### src/rtl/dmem_arbiter_pkg.sv
// Shared types and constants for the data-memory arbiter.
package dmem_arbiter_pkg;

    localparam int ADDR_W_DEF = 14;
    localparam int DATA_W_DEF = 32;

    localparam logic [2:0] SIGN_MASK_WORD = 3'b010;

    typedef enum logic {
        ST_CPU      = 1'b0,
        ST_AUX_LOCK = 1'b1
    } arb_state_e;

endpackage

### src/rtl/dmem_arbiter_if.sv
// CPU, auxiliary-master and memory signals around the arbiter.
// The slave modport is the arbiter's view; master is the surrounding system.
interface dmem_arbiter_if
    import dmem_arbiter_pkg::*;
#(
    parameter int ADDR_W = ADDR_W_DEF,
    parameter int DATA_W = DATA_W_DEF
);
    logic              cpu_memread;
    logic              cpu_memwrite;
    logic [ADDR_W-1:0] cpu_addr;
    logic [DATA_W-1:0] cpu_wdata;
    logic [2:0]        cpu_sign_mask;
    logic [DATA_W-1:0] cpu_rdata;
    logic              cpu_stall;

    logic              aux_req;
    logic              aux_we;
    logic              aux_lock;
    logic [ADDR_W-1:0] aux_addr;
    logic [DATA_W-1:0] aux_wdata;
    logic              aux_gnt;
    logic              aux_rvalid;
    logic [DATA_W-1:0] aux_rdata;

    logic [ADDR_W-1:0] mem_addr;
    logic [DATA_W-1:0] mem_wdata;
    logic              mem_memwrite;
    logic              mem_memread;
    logic [2:0]        mem_sign_mask;
    logic [DATA_W-1:0] mem_rdata;

    modport slave (
        input  cpu_memread, cpu_memwrite, cpu_addr, cpu_wdata, cpu_sign_mask,
        output cpu_rdata, cpu_stall,
        input  aux_req, aux_we, aux_lock, aux_addr, aux_wdata,
        output aux_gnt, aux_rvalid, aux_rdata,
        output mem_addr, mem_wdata, mem_memwrite, mem_memread, mem_sign_mask,
        input  mem_rdata
    );

    modport master (
        output cpu_memread, cpu_memwrite, cpu_addr, cpu_wdata, cpu_sign_mask,
        input  cpu_rdata, cpu_stall,
        output aux_req, aux_we, aux_lock, aux_addr, aux_wdata,
        input  aux_gnt, aux_rvalid, aux_rdata,
        input  mem_addr, mem_wdata, mem_memwrite, mem_memread, mem_sign_mask,
        output mem_rdata
    );

endinterface

### src/rtl/dmem_arbiter_starve_counter.sv
// Saturating wait counter for the auxiliary master; hit_o flags the limit.
module starve_counter
    import dmem_arbiter_pkg::*;
#(
    parameter int CNT_W = 3,
    parameter int LIMIT = 4
) (
    input  logic clk,
    input  logic rst,
    input  logic clr_i,
    input  logic inc_i,
    output logic hit_o
);
    localparam logic [CNT_W-1:0] LIMIT_C = CNT_W'(LIMIT);

    logic [CNT_W-1:0] cnt_q;
    logic [CNT_W-1:0] cnt_d;

    assign hit_o = (cnt_q == LIMIT_C);

    always_comb begin
        cnt_d = cnt_q;
        if (clr_i) begin
            cnt_d = '0;
        end else if (inc_i && !hit_o) begin
            cnt_d = cnt_q + CNT_W'(1);
        end
    end

    always_ff @(posedge clk) begin
        if (rst) begin
            cnt_q <= '0;
        end else begin
            cnt_q <= cnt_d;
        end
    end

endmodule

### src/rtl/dmem_arbiter.sv
// Shares the data-memory port between the CPU (default priority) and an
// auxiliary master that can lock the port and is protected from starvation.
module dmem_arbiter
    import dmem_arbiter_pkg::*;
#(
    parameter int ADDR_W       = ADDR_W_DEF,
    parameter int DATA_W       = DATA_W_DEF,
    parameter int STARVE_LIMIT = 4,
    parameter int CNT_W        = 3
) (
    input  logic           clk,
    input  logic           rst,
    dmem_arbiter_if.slave  bus
);
    arb_state_e state_q;
    arb_state_e state_d;
    logic       cpu_req;
    logic       aux_win;
    logic       lock_idle;
    logic       starve_hit;
    logic       rvalid_q;
    logic       rvalid_d;

    assign cpu_req = bus.cpu_memread | bus.cpu_memwrite;

    starve_counter #(
        .CNT_W (CNT_W),
        .LIMIT (STARVE_LIMIT)
    ) u_starve (
        .clk   (clk),
        .rst   (rst),
        .clr_i (aux_win),
        .inc_i (bus.aux_req & ~aux_win),
        .hit_o (starve_hit)
    );

    always_ff @(posedge clk) begin
        if (rst) begin
            state_q  <= ST_CPU;
            rvalid_q <= 1'b0;
        end else begin
            state_q  <= state_d;
            rvalid_q <= rvalid_d;
        end
    end

    // Lock is released after a cycle with aux_lock low; that cycle stays aux-owned.
    always_comb begin
        state_d = state_q;
        case (state_q)
            ST_CPU:      if (aux_win && bus.aux_lock) state_d = ST_AUX_LOCK;
            ST_AUX_LOCK: if (!bus.aux_lock)           state_d = ST_CPU;
            default:     state_d = ST_CPU;
        endcase
    end

    always_comb begin
        aux_win   = 1'b0;
        lock_idle = 1'b0;
        if (!rst) begin
            case (state_q)
                ST_AUX_LOCK: begin
                    aux_win   = bus.aux_req;
                    lock_idle = !bus.aux_req;
                end
                default: aux_win = bus.aux_req & (!cpu_req | starve_hit);
            endcase
        end

        rvalid_d       = aux_win & !bus.aux_we;
        bus.aux_gnt    = aux_win;
        bus.cpu_stall  = (aux_win | lock_idle) & cpu_req;
        bus.aux_rvalid = rvalid_q & !rst;
        bus.aux_rdata  = bus.mem_rdata;
        bus.cpu_rdata  = bus.mem_rdata;

        if (aux_win) begin
            bus.mem_addr      = bus.aux_addr;
            bus.mem_wdata     = bus.aux_wdata;
            bus.mem_sign_mask = SIGN_MASK_WORD;
            bus.mem_memwrite  = bus.aux_we;
            bus.mem_memread   = !bus.aux_we;
        end else begin
            bus.mem_addr      = bus.cpu_addr;
            bus.mem_wdata     = bus.cpu_wdata;
            bus.mem_sign_mask = bus.cpu_sign_mask;
            bus.mem_memwrite  = bus.cpu_memwrite & !rst & !lock_idle;
            bus.mem_memread   = bus.cpu_memread & !rst & !lock_idle;
        end
    end

endmodule

### src/flat_wrapper.sv
// flat-port wrapper written by rule: the top's interface ports become plain ports
module dmem_arbiter_flat import dmem_arbiter_pkg::*;
#(
    parameter int ADDR_W       = ADDR_W_DEF,
    parameter int DATA_W       = DATA_W_DEF,
    parameter int STARVE_LIMIT = 4,
    parameter int CNT_W        = 3
)
  (clk, rst, bus_cpu_memread, bus_cpu_memwrite, bus_cpu_addr, bus_cpu_wdata, bus_cpu_sign_mask, bus_cpu_rdata, bus_cpu_stall, bus_aux_req, bus_aux_we, bus_aux_lock, bus_aux_addr, bus_aux_wdata, bus_aux_gnt, bus_aux_rvalid, bus_aux_rdata, bus_mem_addr, bus_mem_wdata, bus_mem_memwrite, bus_mem_memread, bus_mem_sign_mask, bus_mem_rdata);
  dmem_arbiter_if #(.ADDR_W(ADDR_W), .DATA_W(DATA_W)) bus_i ();
  input  logic clk;
  input  logic rst;
  input wire logic [$bits(bus_i.cpu_memread)-1:0] bus_cpu_memread;
  input wire logic [$bits(bus_i.cpu_memwrite)-1:0] bus_cpu_memwrite;
  input wire logic [$bits(bus_i.cpu_addr)-1:0] bus_cpu_addr;
  input wire logic [$bits(bus_i.cpu_wdata)-1:0] bus_cpu_wdata;
  input wire logic [$bits(bus_i.cpu_sign_mask)-1:0] bus_cpu_sign_mask;
  output wire logic [$bits(bus_i.cpu_rdata)-1:0] bus_cpu_rdata;
  output wire logic [$bits(bus_i.cpu_stall)-1:0] bus_cpu_stall;
  input wire logic [$bits(bus_i.aux_req)-1:0] bus_aux_req;
  input wire logic [$bits(bus_i.aux_we)-1:0] bus_aux_we;
  input wire logic [$bits(bus_i.aux_lock)-1:0] bus_aux_lock;
  input wire logic [$bits(bus_i.aux_addr)-1:0] bus_aux_addr;
  input wire logic [$bits(bus_i.aux_wdata)-1:0] bus_aux_wdata;
  output wire logic [$bits(bus_i.aux_gnt)-1:0] bus_aux_gnt;
  output wire logic [$bits(bus_i.aux_rvalid)-1:0] bus_aux_rvalid;
  output wire logic [$bits(bus_i.aux_rdata)-1:0] bus_aux_rdata;
  output wire logic [$bits(bus_i.mem_addr)-1:0] bus_mem_addr;
  output wire logic [$bits(bus_i.mem_wdata)-1:0] bus_mem_wdata;
  output wire logic [$bits(bus_i.mem_memwrite)-1:0] bus_mem_memwrite;
  output wire logic [$bits(bus_i.mem_memread)-1:0] bus_mem_memread;
  output wire logic [$bits(bus_i.mem_sign_mask)-1:0] bus_mem_sign_mask;
  input wire logic [$bits(bus_i.mem_rdata)-1:0] bus_mem_rdata;
  assign bus_i.cpu_memread = bus_cpu_memread;
  assign bus_i.cpu_memwrite = bus_cpu_memwrite;
  assign bus_i.cpu_addr = bus_cpu_addr;
  assign bus_i.cpu_wdata = bus_cpu_wdata;
  assign bus_i.cpu_sign_mask = bus_cpu_sign_mask;
  assign bus_cpu_rdata = bus_i.cpu_rdata;
  assign bus_cpu_stall = bus_i.cpu_stall;
  assign bus_i.aux_req = bus_aux_req;
  assign bus_i.aux_we = bus_aux_we;
  assign bus_i.aux_lock = bus_aux_lock;
  assign bus_i.aux_addr = bus_aux_addr;
  assign bus_i.aux_wdata = bus_aux_wdata;
  assign bus_aux_gnt = bus_i.aux_gnt;
  assign bus_aux_rvalid = bus_i.aux_rvalid;
  assign bus_aux_rdata = bus_i.aux_rdata;
  assign bus_mem_addr = bus_i.mem_addr;
  assign bus_mem_wdata = bus_i.mem_wdata;
  assign bus_mem_memwrite = bus_i.mem_memwrite;
  assign bus_mem_memread = bus_i.mem_memread;
  assign bus_mem_sign_mask = bus_i.mem_sign_mask;
  assign bus_i.mem_rdata = bus_mem_rdata;
  dmem_arbiter #(.ADDR_W(ADDR_W), .DATA_W(DATA_W), .STARVE_LIMIT(STARVE_LIMIT), .CNT_W(CNT_W)) u_core (.clk(clk), .rst(rst), .bus(bus_i));
endmodule
### config.mk
export PLATFORM = asap7
export DESIGN_NAME = dmem_arbiter_flat
export DESIGN_NICKNAME = d
export VERILOG_FILES = /design/src/rtl/dmem_arbiter_pkg.sv /design/src/rtl/dmem_arbiter_if.sv /design/src/rtl/dmem_arbiter_starve_counter.sv /design/src/rtl/dmem_arbiter.sv /design/src/flat_wrapper.sv
export SDC_FILE = /design/constraint.sdc
export NUM_CORES = 1
export LEC_CHECK = 0
export BUFFER_PORTS_ARGS = -buffer_cell BUFx2_ASAP7_75t_R
export CORE_ASPECT_RATIO = 1.1
export CORE_MARGIN = 1
export CORE_UTILIZATION = 25
export CORNER = BC
export DETAILED_ROUTE_END_ITERATION = 16
export MAX_ROUTING_LAYER = M5
export PLACE_DENSITY = 0.8
export SYNTH_ARGS = -nofsm -noshare
export SYNTH_HDL_FRONTEND = slang
export SYNTH_HIERARCHICAL = 1
export SYNTH_MINIMUM_KEEP_SIZE = 0
export SYNTH_SLANG_ARGS = --single-unit
export TNS_END_PERCENT = 50
### constraint.sdc
# times in ps, capacitances in fF
create_clock -name clk -period 540 [get_ports clk]
set_clock_uncertainty 5 [all_clocks]
set_input_delay 81 -clock clk [delete_from_list [all_inputs] [get_ports clk]]
set_output_delay 81 -clock clk [all_outputs]
set_load 2 [all_outputs]
==> results of run 1 <==
==> area by class of cell <==
cell class                      count  area share
Sequential cell                     5     0.05479
Inverter                            8     0.01425
Timing Repair Buffer              155      0.4247
Tap cell                           66     0.07233
Multi-Input combinational cell    122      0.4230
Clock buffer                        4     0.01096
==> metal layers <==
metal  GRT usage  wire (um)  vias up
M2        0.1190        205      953
M1             -          -      829
M7             -          0        -
M3        0.1080        242      194
M6             -          0        0
M4       0.03634         86      169
M5       0.04864         88        0
==> worst max-delay path, cell delays in order <==
cell	delay, ps
BUFx2	13
NOR2x1	9
OR3x2	58
NAND2x2	84
AO21x2	34
BUFx2	16
==> cells by family after synthesis <==
logic type / synth area share
simple gates: 0.3076
flops: 0.07651
compound gates: 0.2831
buf+inv: 0.3328
==> flip-flops by register name (all words and copies together) (netlist names) <==
register	count
u_core/rvalid_q	1
u_core/state_q	1
u_core/u_starve/cnt_q	3
==> through the flow <==
stage / util / cells / power [W]
2_1_floorplan: - / 214 / 0.00006097
3_3_place_gp: 0.3575 / 356 / 0.00007310
3_5_place_dp: 0.3575 / 356 / 0.00007359
4_1_cts: 0.3615 / 360 / 0.00008920
5_1_grt: 0.3615 / 360 / 0.00009217
6_report: 0.3615 / 360 / 0.00008877
==> final timing paths <==
path,startpoint,to,depth (start not counted)
worst max-delay path,bus_cpu_memread,bus_mem_wdata[25],6
worst max register to register,u_core/u_starve/cnt_q[2],u_core/u_starve/cnt_q[2],8
worst min register to register,u_core/state_q,u_core/state_q,2
worst min-delay path,u_core/state_q,u_core/state_q,2
==> layout by cell type (no fill, tap or decap) <==
cell type and count:
BUFx2 159, AO21x2 20, AND3x2 1, AND5x1 1, AO21x1 32, NAND2x2 1, OA211x2 3, AND2x2 7
OR3x2 1, NOR2x1 3, DFFHQNx1 5, AND3x1 49, OR3x1 1, OA21x2 2, NOR2x2 1, INVx1 6
INVx2 2
==> report_power, final <==
group | switching (W) | internal [W]
sequential | 0.000000561 | 0.0000148
combinational | 0.0000244 | 0.0000333
clock | 0.00000597 | 0.00000970
total | 0.0000309 | 0.0000578
==> flow_summary.json, run 1 <==
{
  "grt_pass1_wl_um": 969,
  "synth.distinct_cells": 19,
  "die_w_um": 10.32,
  "leakage_nw": 15.52,
  "status": "finished, final reports clean",
  "num_rows": 33,
  "rsz0062_at_grt": "no",
  "yosysSeqAreaShare": 0.07651,
  "fmax_mhz": 2245,
  "placed_area_sq_um": 26.32,
  "setup.worst_path.start_class": "primary input",
  "gr-usage-all-layers": 0.08146,
  "ctsResizeCount": 0,
  "seq_area_sq_um": 1.458,
  "required_ps": 454,
  "worst-slew-pin-transition_ps": 214.4,
  "vdd_ir_drop_max_mv": 0.5997,
  "p_per_area_nw_per_um2": 3336,
  "cts.path.max_buffers": 2,
  "cts_setup_buffers": 0,
  "cap_violations": 0,
  "arrival_ps": 359,
  "setup_slack_ps": 94.66,
  "dieArea_sq_um": 115.2,
  "clock-sinks": 5,
  "cts-root-buf": "BUFx2",
  "cts_buffers": 3,
  "first_pass_iters": 3,
  "drt-initial-drc-count": 35,
  "hp-class": "flip-flop to flip-flop",
  "synthTopCellsByArea": "BUFx2 28%, AND3x1 22%, AO21x1 15%",
  "grt_pass1_vias": 2151,
  "die_y_um": 11.16,
  "multiInputGateArea_sq_um": 11.26,
  "finalSetupViolCount": 0,
  "crit_path_end_kind": "output pin",
  "synth.most_common_cell": "BUFx2",
  "io_buffers": 155,
  "place_congestion": 0.5823,
  "synthesis.nets": 348,
  "io_pins": 252,
  "drc": 0,
  "path_class": "primary input to output pin",
  "post-route-cell-area_sq_um": 26.61,
  "hpwl_um": 522.1,
  "cts_tree": "done",
  "drive_gt1_frac": 0.6701,
  "place_ws_ps": 130.2,
  "wl_per_cell_um": 1.728,
  "core_sq_um": 73.61,
  "ys_ff_latch": 5,
  "gr-total-overflow": 0,
  "cts.htree.levels": 1,
  "slew_headroom": 0.3299,
  "synth_top_area_cell": "BUFx2",
  "wl_um": 622,
  "synthArstFlopShare": 0,
  "nets": 429,
  "vias_per_cell": 5.958,
  "clkLatencyLatePin_ps": 26,
  "syn2layout_area_growth_pct": 39.63,
  "reg2reg_slack_ps": 204,
  "tns_ps": 0,
  "synth_common_cells": "73 x BUFx2, 49 x AND3x1, 32 x AO21x1",
  "period_needed_ps": 445.3,
  "hold_viol": 0,
  "grt_max_degree": 53,
  "yosys.area.top_type_share": 0.2793,
  "period_share": 0.8247,
  "path_clk_slew_ps": 9,
  "diodes": 0,
  "postCtsHoldBufs": 0,
  "synthCells": 214,
  "vias": 2145,
  "whs_ps": 53.89,
  "yosys_warnings": 34,
  "syn_area_per_cell_sq_um": 0.08905,
  "synth_area_sq_um": 19.06,
  "synth_flop_cell": "DFFHQNx1",
  "start_util": 0.2589,
  "crit_path_max_fanout": 52,
  "ant_nets": 0,
  "fill_cells": 393,
  "drv_slew": 0
}
(Power assumes the default switching activity.)
==> inputs of run 2 (changes only) <==
- PLACE_DENSITY: 0.8 -> 0.82
- clock period: 540 -> 400 ps (I/O delays scaled with it)
==> flow_summary.json, run 2 (synthesis gave the netlist of run 1 again) <==
{
  "status": "finished, final reports clean",
  "clock-sinks": 5,
  "nets": 431,
  "required_ps": 335,
  "drv_slew": 0,
  "fmax_mhz": 3219,
  "cts-root-buf": "BUFx2",
  "leakage_nw": 15.65,
  "vias": 2174,
  "diodes": 0,
  "startpoint": "u_core/u_starve/cnt_q[2]",
  "p_per_area_nw_per_um2": 4489,
  "cap_violations": 0,
  "slew_headroom": 0.5097,
  "rsz0062_at_grt": "no",
  "ctsResizeCount": 0,
  "arrival_ps": 246,
  "num_rows": 33,
  "cts.htree.levels": 1,
  "drc": 0,
  "grt_pass1_wl_um": 1006,
  "first_pass_iters": 4,
  "hold_viol": 0,
  "wl_um": 639,
  "period_needed_ps": 310.7,
  "hp-class": "primary input to flip-flop",
  "start_util": 0.2589,
  "fill_cells": 405,
  "drt-initial-drc-count": 69,
  "regToRegStartpoint": "u_core/u_starve/cnt_q[2]",
  "io_buffers": 155,
  "die_y_um": 11.16,
  "path_class": "flip-flop to output pin",
  "grt_max_degree": 53,
  "clkLatencyLatePin_ps": 26,
  "core_sq_um": 73.61,
  "finalSetupViolCount": 0,
  "final_cell_mix": "159 x BUFx2, 49 x AND3x1, 32 x AO21x1",
  "dieArea_sq_um": 115.2,
  "drt-m2-wl_um": 224,
  "wl_per_cell_um": 1.765,
  "route.m3.wl_um": 246,
  "grt_pass1_vias": 2277,
  "top_layer_used": "M5",
  "ant_nets": 0,
  "io_pins": 252,
  "final_common_cell": "BUFx2",
  "tns_ps": 0,
  "dr_wl_m4_um": 69,
  "gr-usage-all-layers": 0.08599,
  "worst-slew-pin-transition_ps": 156.9,
  "gr-total-overflow": 0,
  "crit_path_end_kind": "output pin",
  "path_clk_slew_ps": 9,
  "largest_reg_flops": 3,
  "crit_path_max_fanout": 52,
  "whs_ps": 45.81,
  "postCtsHoldBufs": 0,
  "hp-start": "bus_aux_we",
  "vias_per_cell": 6.006,
  "hpwl_um": 540.4,
  "cts_buffers": 3,
  "drive_gt1_frac": 0.6723,
  "setup.worst_path.start_class": "flip-flop",
  "syn2layout_area_growth_pct": 40.55,
  "placed_area_sq_um": 26.49,
  "period_share": 0.7766,
  "cts.path.max_buffers": 2,
  "top_register": "u_core/u_starve/cnt_q",
  "largestRegisters": "u_core/u_starve/cnt_q x3, u_core/rvalid_q x1, u_core/state_q x1",
  "post-route-cell-area_sq_um": 26.78,
  "place_congestion": 0.5761,
  "cts_setup_buffers": 0,
  "die_w_um": 10.32,
  "vdd_ir_drop_max_mv": 0.6790,
  "cts_tree": "done"
}
## run 2: worst paths after layout
path / to / slack, ps / cells after the start
max: bus_mem_addr[5] / 89 / 6
min: u_core/rvalid_q / 46 / 3
max reg2reg: u_core/u_starve/cnt_q[2] / 158 / 8
min reg2reg: u_core/u_starve/cnt_q[0] / 54 / 2
## run 2: cell type report
type | count | area, sq um | share of cell area
timing repair buffer | 157 | 11.47 | 0.4284
multi-input combinational | 122 | 11.26 | 0.4203
tap | 66 | 1.925 | 0.07186
sequential | 5 | 1.458 | 0.05444
inverter | 8 | 0.3791 | 0.01415
clock buffer | 4 | 0.2916 | 0.01089
## run 2: metal layers
layer,track usage,up-vias
M1,-,833
M4,0.02561,177
M2,0.1290,961
M6,-,0
M5,0.06116,0
M3,0.1137,203
M7,-,-
## run 2: stage by stage
step           std cells  setup slack, ps    util   power [W]
2_1_floorplan        214            172.5       -  0.00008230
3_3_place_gp         358            114.8  0.3599  0.00009932
3_5_place_dp         358            110.9  0.3599  0.00009988
4_1_cts              362            100.6  0.3638   0.0001211
5_1_grt              362            82.99  0.3638   0.0001253
6_report             362            89.35  0.3638   0.0001202
## run 2: worst max-delay path, stage by stage, from the launching register on
cell      delay (ps)
DFFHQNx1          41
INVx1             10
AND3x1            16
OR3x2             28
NAND2x2           51
AO21x2            32
BUFx2             15
## run 2: power breakdown
group / internal, W / total [W] / switching [W]
Clock: 0.0000131 / 0.0000212 / 0.00000814
Sequential: 0.0000200 / 0.0000207 / 0.000000733
Combinational: 0.0000451 / 0.0000783 / 0.0000332
Total: 0.0000782 / 0.000120 / 0.0000420
==> inputs of run 3 (changes only) <==
- clock period: 400 -> 280 ps (I/O delays scaled with it)
==> flow_summary.json, run 3 (synthesis gave the netlist of run 1 again) <==
{
  "status": "finished, final reports clean",
  "largestRegisters": "u_core/u_starve/cnt_q x3, u_core/rvalid_q x1, u_core/state_q x1",
  "rr_worst_depth": 9,
  "clkLatencyLatePin_ps": 26,
  "period_share": 0.9214,
  "place_congestion": 0.5857,
  "seq_area_sq_um": 1.458,
  "final_cell_mix": "159 x BUFx2, 49 x AND3x1, 32 x AO21x1",
  "postCtsHoldBufs": 0,
  "holdPathStages": 3,
  "required_ps": 233,
  "dp.cells": 361,
  "crit_chain": "INVx1 -> AND3x1 -> OR3x2 -> BUFx6f -> AND3x1 -> AO21x2 -> BUFx2",
  "nets": 434,
  "drive_gt1_frac": 0.6756,
  "hp-class": "primary input to flip-flop",
  "syn2layout_area_growth_pct": 42.23,
  "cap_violations": 0,
  "top_register": "u_core/u_starve/cnt_q",
  "reg2reg_slack_ps": 64,
  "period_needed_ps": 258.0,
  "multiInputGateArea_sq_um": 11.26,
  "vias": 2155,
  "hp-start": "bus_aux_we",
  "cts-root-buf": "BUFx2",
  "worst-slew-pin-transition_ps": 63.26,
  "cts_setup_buffers": 0,
  "ant_nets": 0,
  "io_buffers": 155,
  "diodes": 0,
  "fill_cells": 387,
  "drt-m2-wl_um": 216,
  "dr_wl_m4_um": 72,
  "cts.htree.levels": 1,
  "num_rows": 33,
  "grt_pass1_vias": 2266,
  "arrival_ps": 211,
  "slew_headroom": 0.8023,
  "fmax_mhz": 3876,
  "leakage_nw": 16.06,
  "wl_per_cell_um": 1.740,
  "hold_viol": 0,
  "crit_path_frequent_cell": "AND3x1",
  "route.m3.wl_um": 249,
  "cts.path.max_buffers": 2,
  "rr_endpoint": "u_core/u_starve/cnt_q[2]",
  "fin_cells": 365,
  "crit_path_max_fanout": 49,
  "min_to": "u_core/rvalid_q",
  "rsz0062_at_grt": "no",
  "cts_tree": "done",
  "grt_max_degree": 50,
  "slowest_stage": "DFFHQNx1",
  "die_y_um": 11.16,
  "drt-initial-drc-count": 51,
  "slowest_delay_ps": 40,
  "p_per_area_nw_per_um2": 6345,
  "core_sq_um": 73.61,
  "finalSetupViolCount": 0,
  "ctsResizeCount": 0,
  "vdd_ir_drop_max_mv": 1.010,
  "tns_ps": 0,
  "io_pins": 252,
  "worst-path-buf-inv": 3,
  "gr-usage-all-layers": 0.08361,
  "drv_slew": 0,
  "die_w_um": 10.32,
  "clock-sinks": 5,
  "drc": 0,
  "largest_reg_flops": 3,
  "dieArea_sq_um": 115.2,
  "wl_um": 635,
  "cts_buffers": 3,
  "setup.worst_path.start_class": "flip-flop",
  "regToRegStartpoint": "u_core/u_starve/cnt_q[2]",
  "first_pass_iters": 4,
  "path_class": "flip-flop to output pin",
  "hpwl_um": 554.4,
  "gr-total-overflow": 0,
  "path_clk_slew_ps": 9,
  "cp_top_family": "simple AND/OR/NAND/NOR gates",
  "grt_pass1_wl_um": 985,
  "crit_path_end_kind": "output pin",
  "final_common_cell": "BUFx2",
  "start_util": 0.2589,
  "vias_per_cell": 5.904
}
run 3: area by class of cell:
cell class                      count  share of cell area
Sequential cell                     5             0.05379
Tap cell                           66             0.07101
Inverter                            8             0.01399
Timing Repair Buffer              160              0.4352
Multi-Input combinational cell    122              0.4153
Clock buffer                        4             0.01076
run 3: stage by stage:
stage	power (W)	util	instance area, sq um	hold WS [ps]	setup WS (ps)
finish	0.0001720	0.3682	27.10	26.92	22.02
global route	0.0001790	0.3682	27.10	26.19	17.85
CTS	0.0001732	0.3682	27.10	26.43	26.11
detailed placement	0.0001435	0.3642	26.81	52.74	52.69
global placement	0.0001426	0.3642	26.81	52.21	54.43
floorplan	0.0001176	-	19.06	41.72	63.16
run 3: metal layers:
metal,global-route usage,share of wire,vias to the layer above
M7,-,0,-
M6,-,0,0
M5,0.06043,0.15,0
M4,0.02804,0.11,181
M3,0.1093,0.39,197
M2,0.1232,0.34,938
M1,-,-,839
run 3: worst reg2reg max path: stages (launching register included):
cell	delay, ps
DFFHQNx1	40
INVx1	10
AND3x1	15
OR3x2	29
NAND2x2	10
BUFx3	26
AND2x2	28
INVx1	8
OR3x1	23
AO21x2	19
run 3: worst max-delay path by stage:
stage / start / endpoint / slack, ps / depth (start not counted)
2_1_floorplan: u_core/u_starve/cnt_q[2] / u_core/u_starve/cnt_q[2] / 63 / 8
3_3_place_gp: bus_cpu_memread / bus_mem_wdata[25] / 54 / 7
3_5_place_dp: bus_cpu_memread / bus_mem_wdata[27] / 53 / 7
4_1_cts: u_core/u_starve/cnt_q[2] / bus_mem_wdata[27] / 26 / 7
5_1_grt: u_core/u_starve/cnt_q[2] / bus_mem_wdata[27] / 18 / 7
6_report: u_core/u_starve/cnt_q[2] / bus_mem_wdata[28] / 22 / 7
run 3: report_power, final:
part | switching, W | internal, W
Sequential | 0.00000105 | 0.0000285
Clock | 0.0000110 | 0.0000187
Combinational | 0.0000475 | 0.0000652
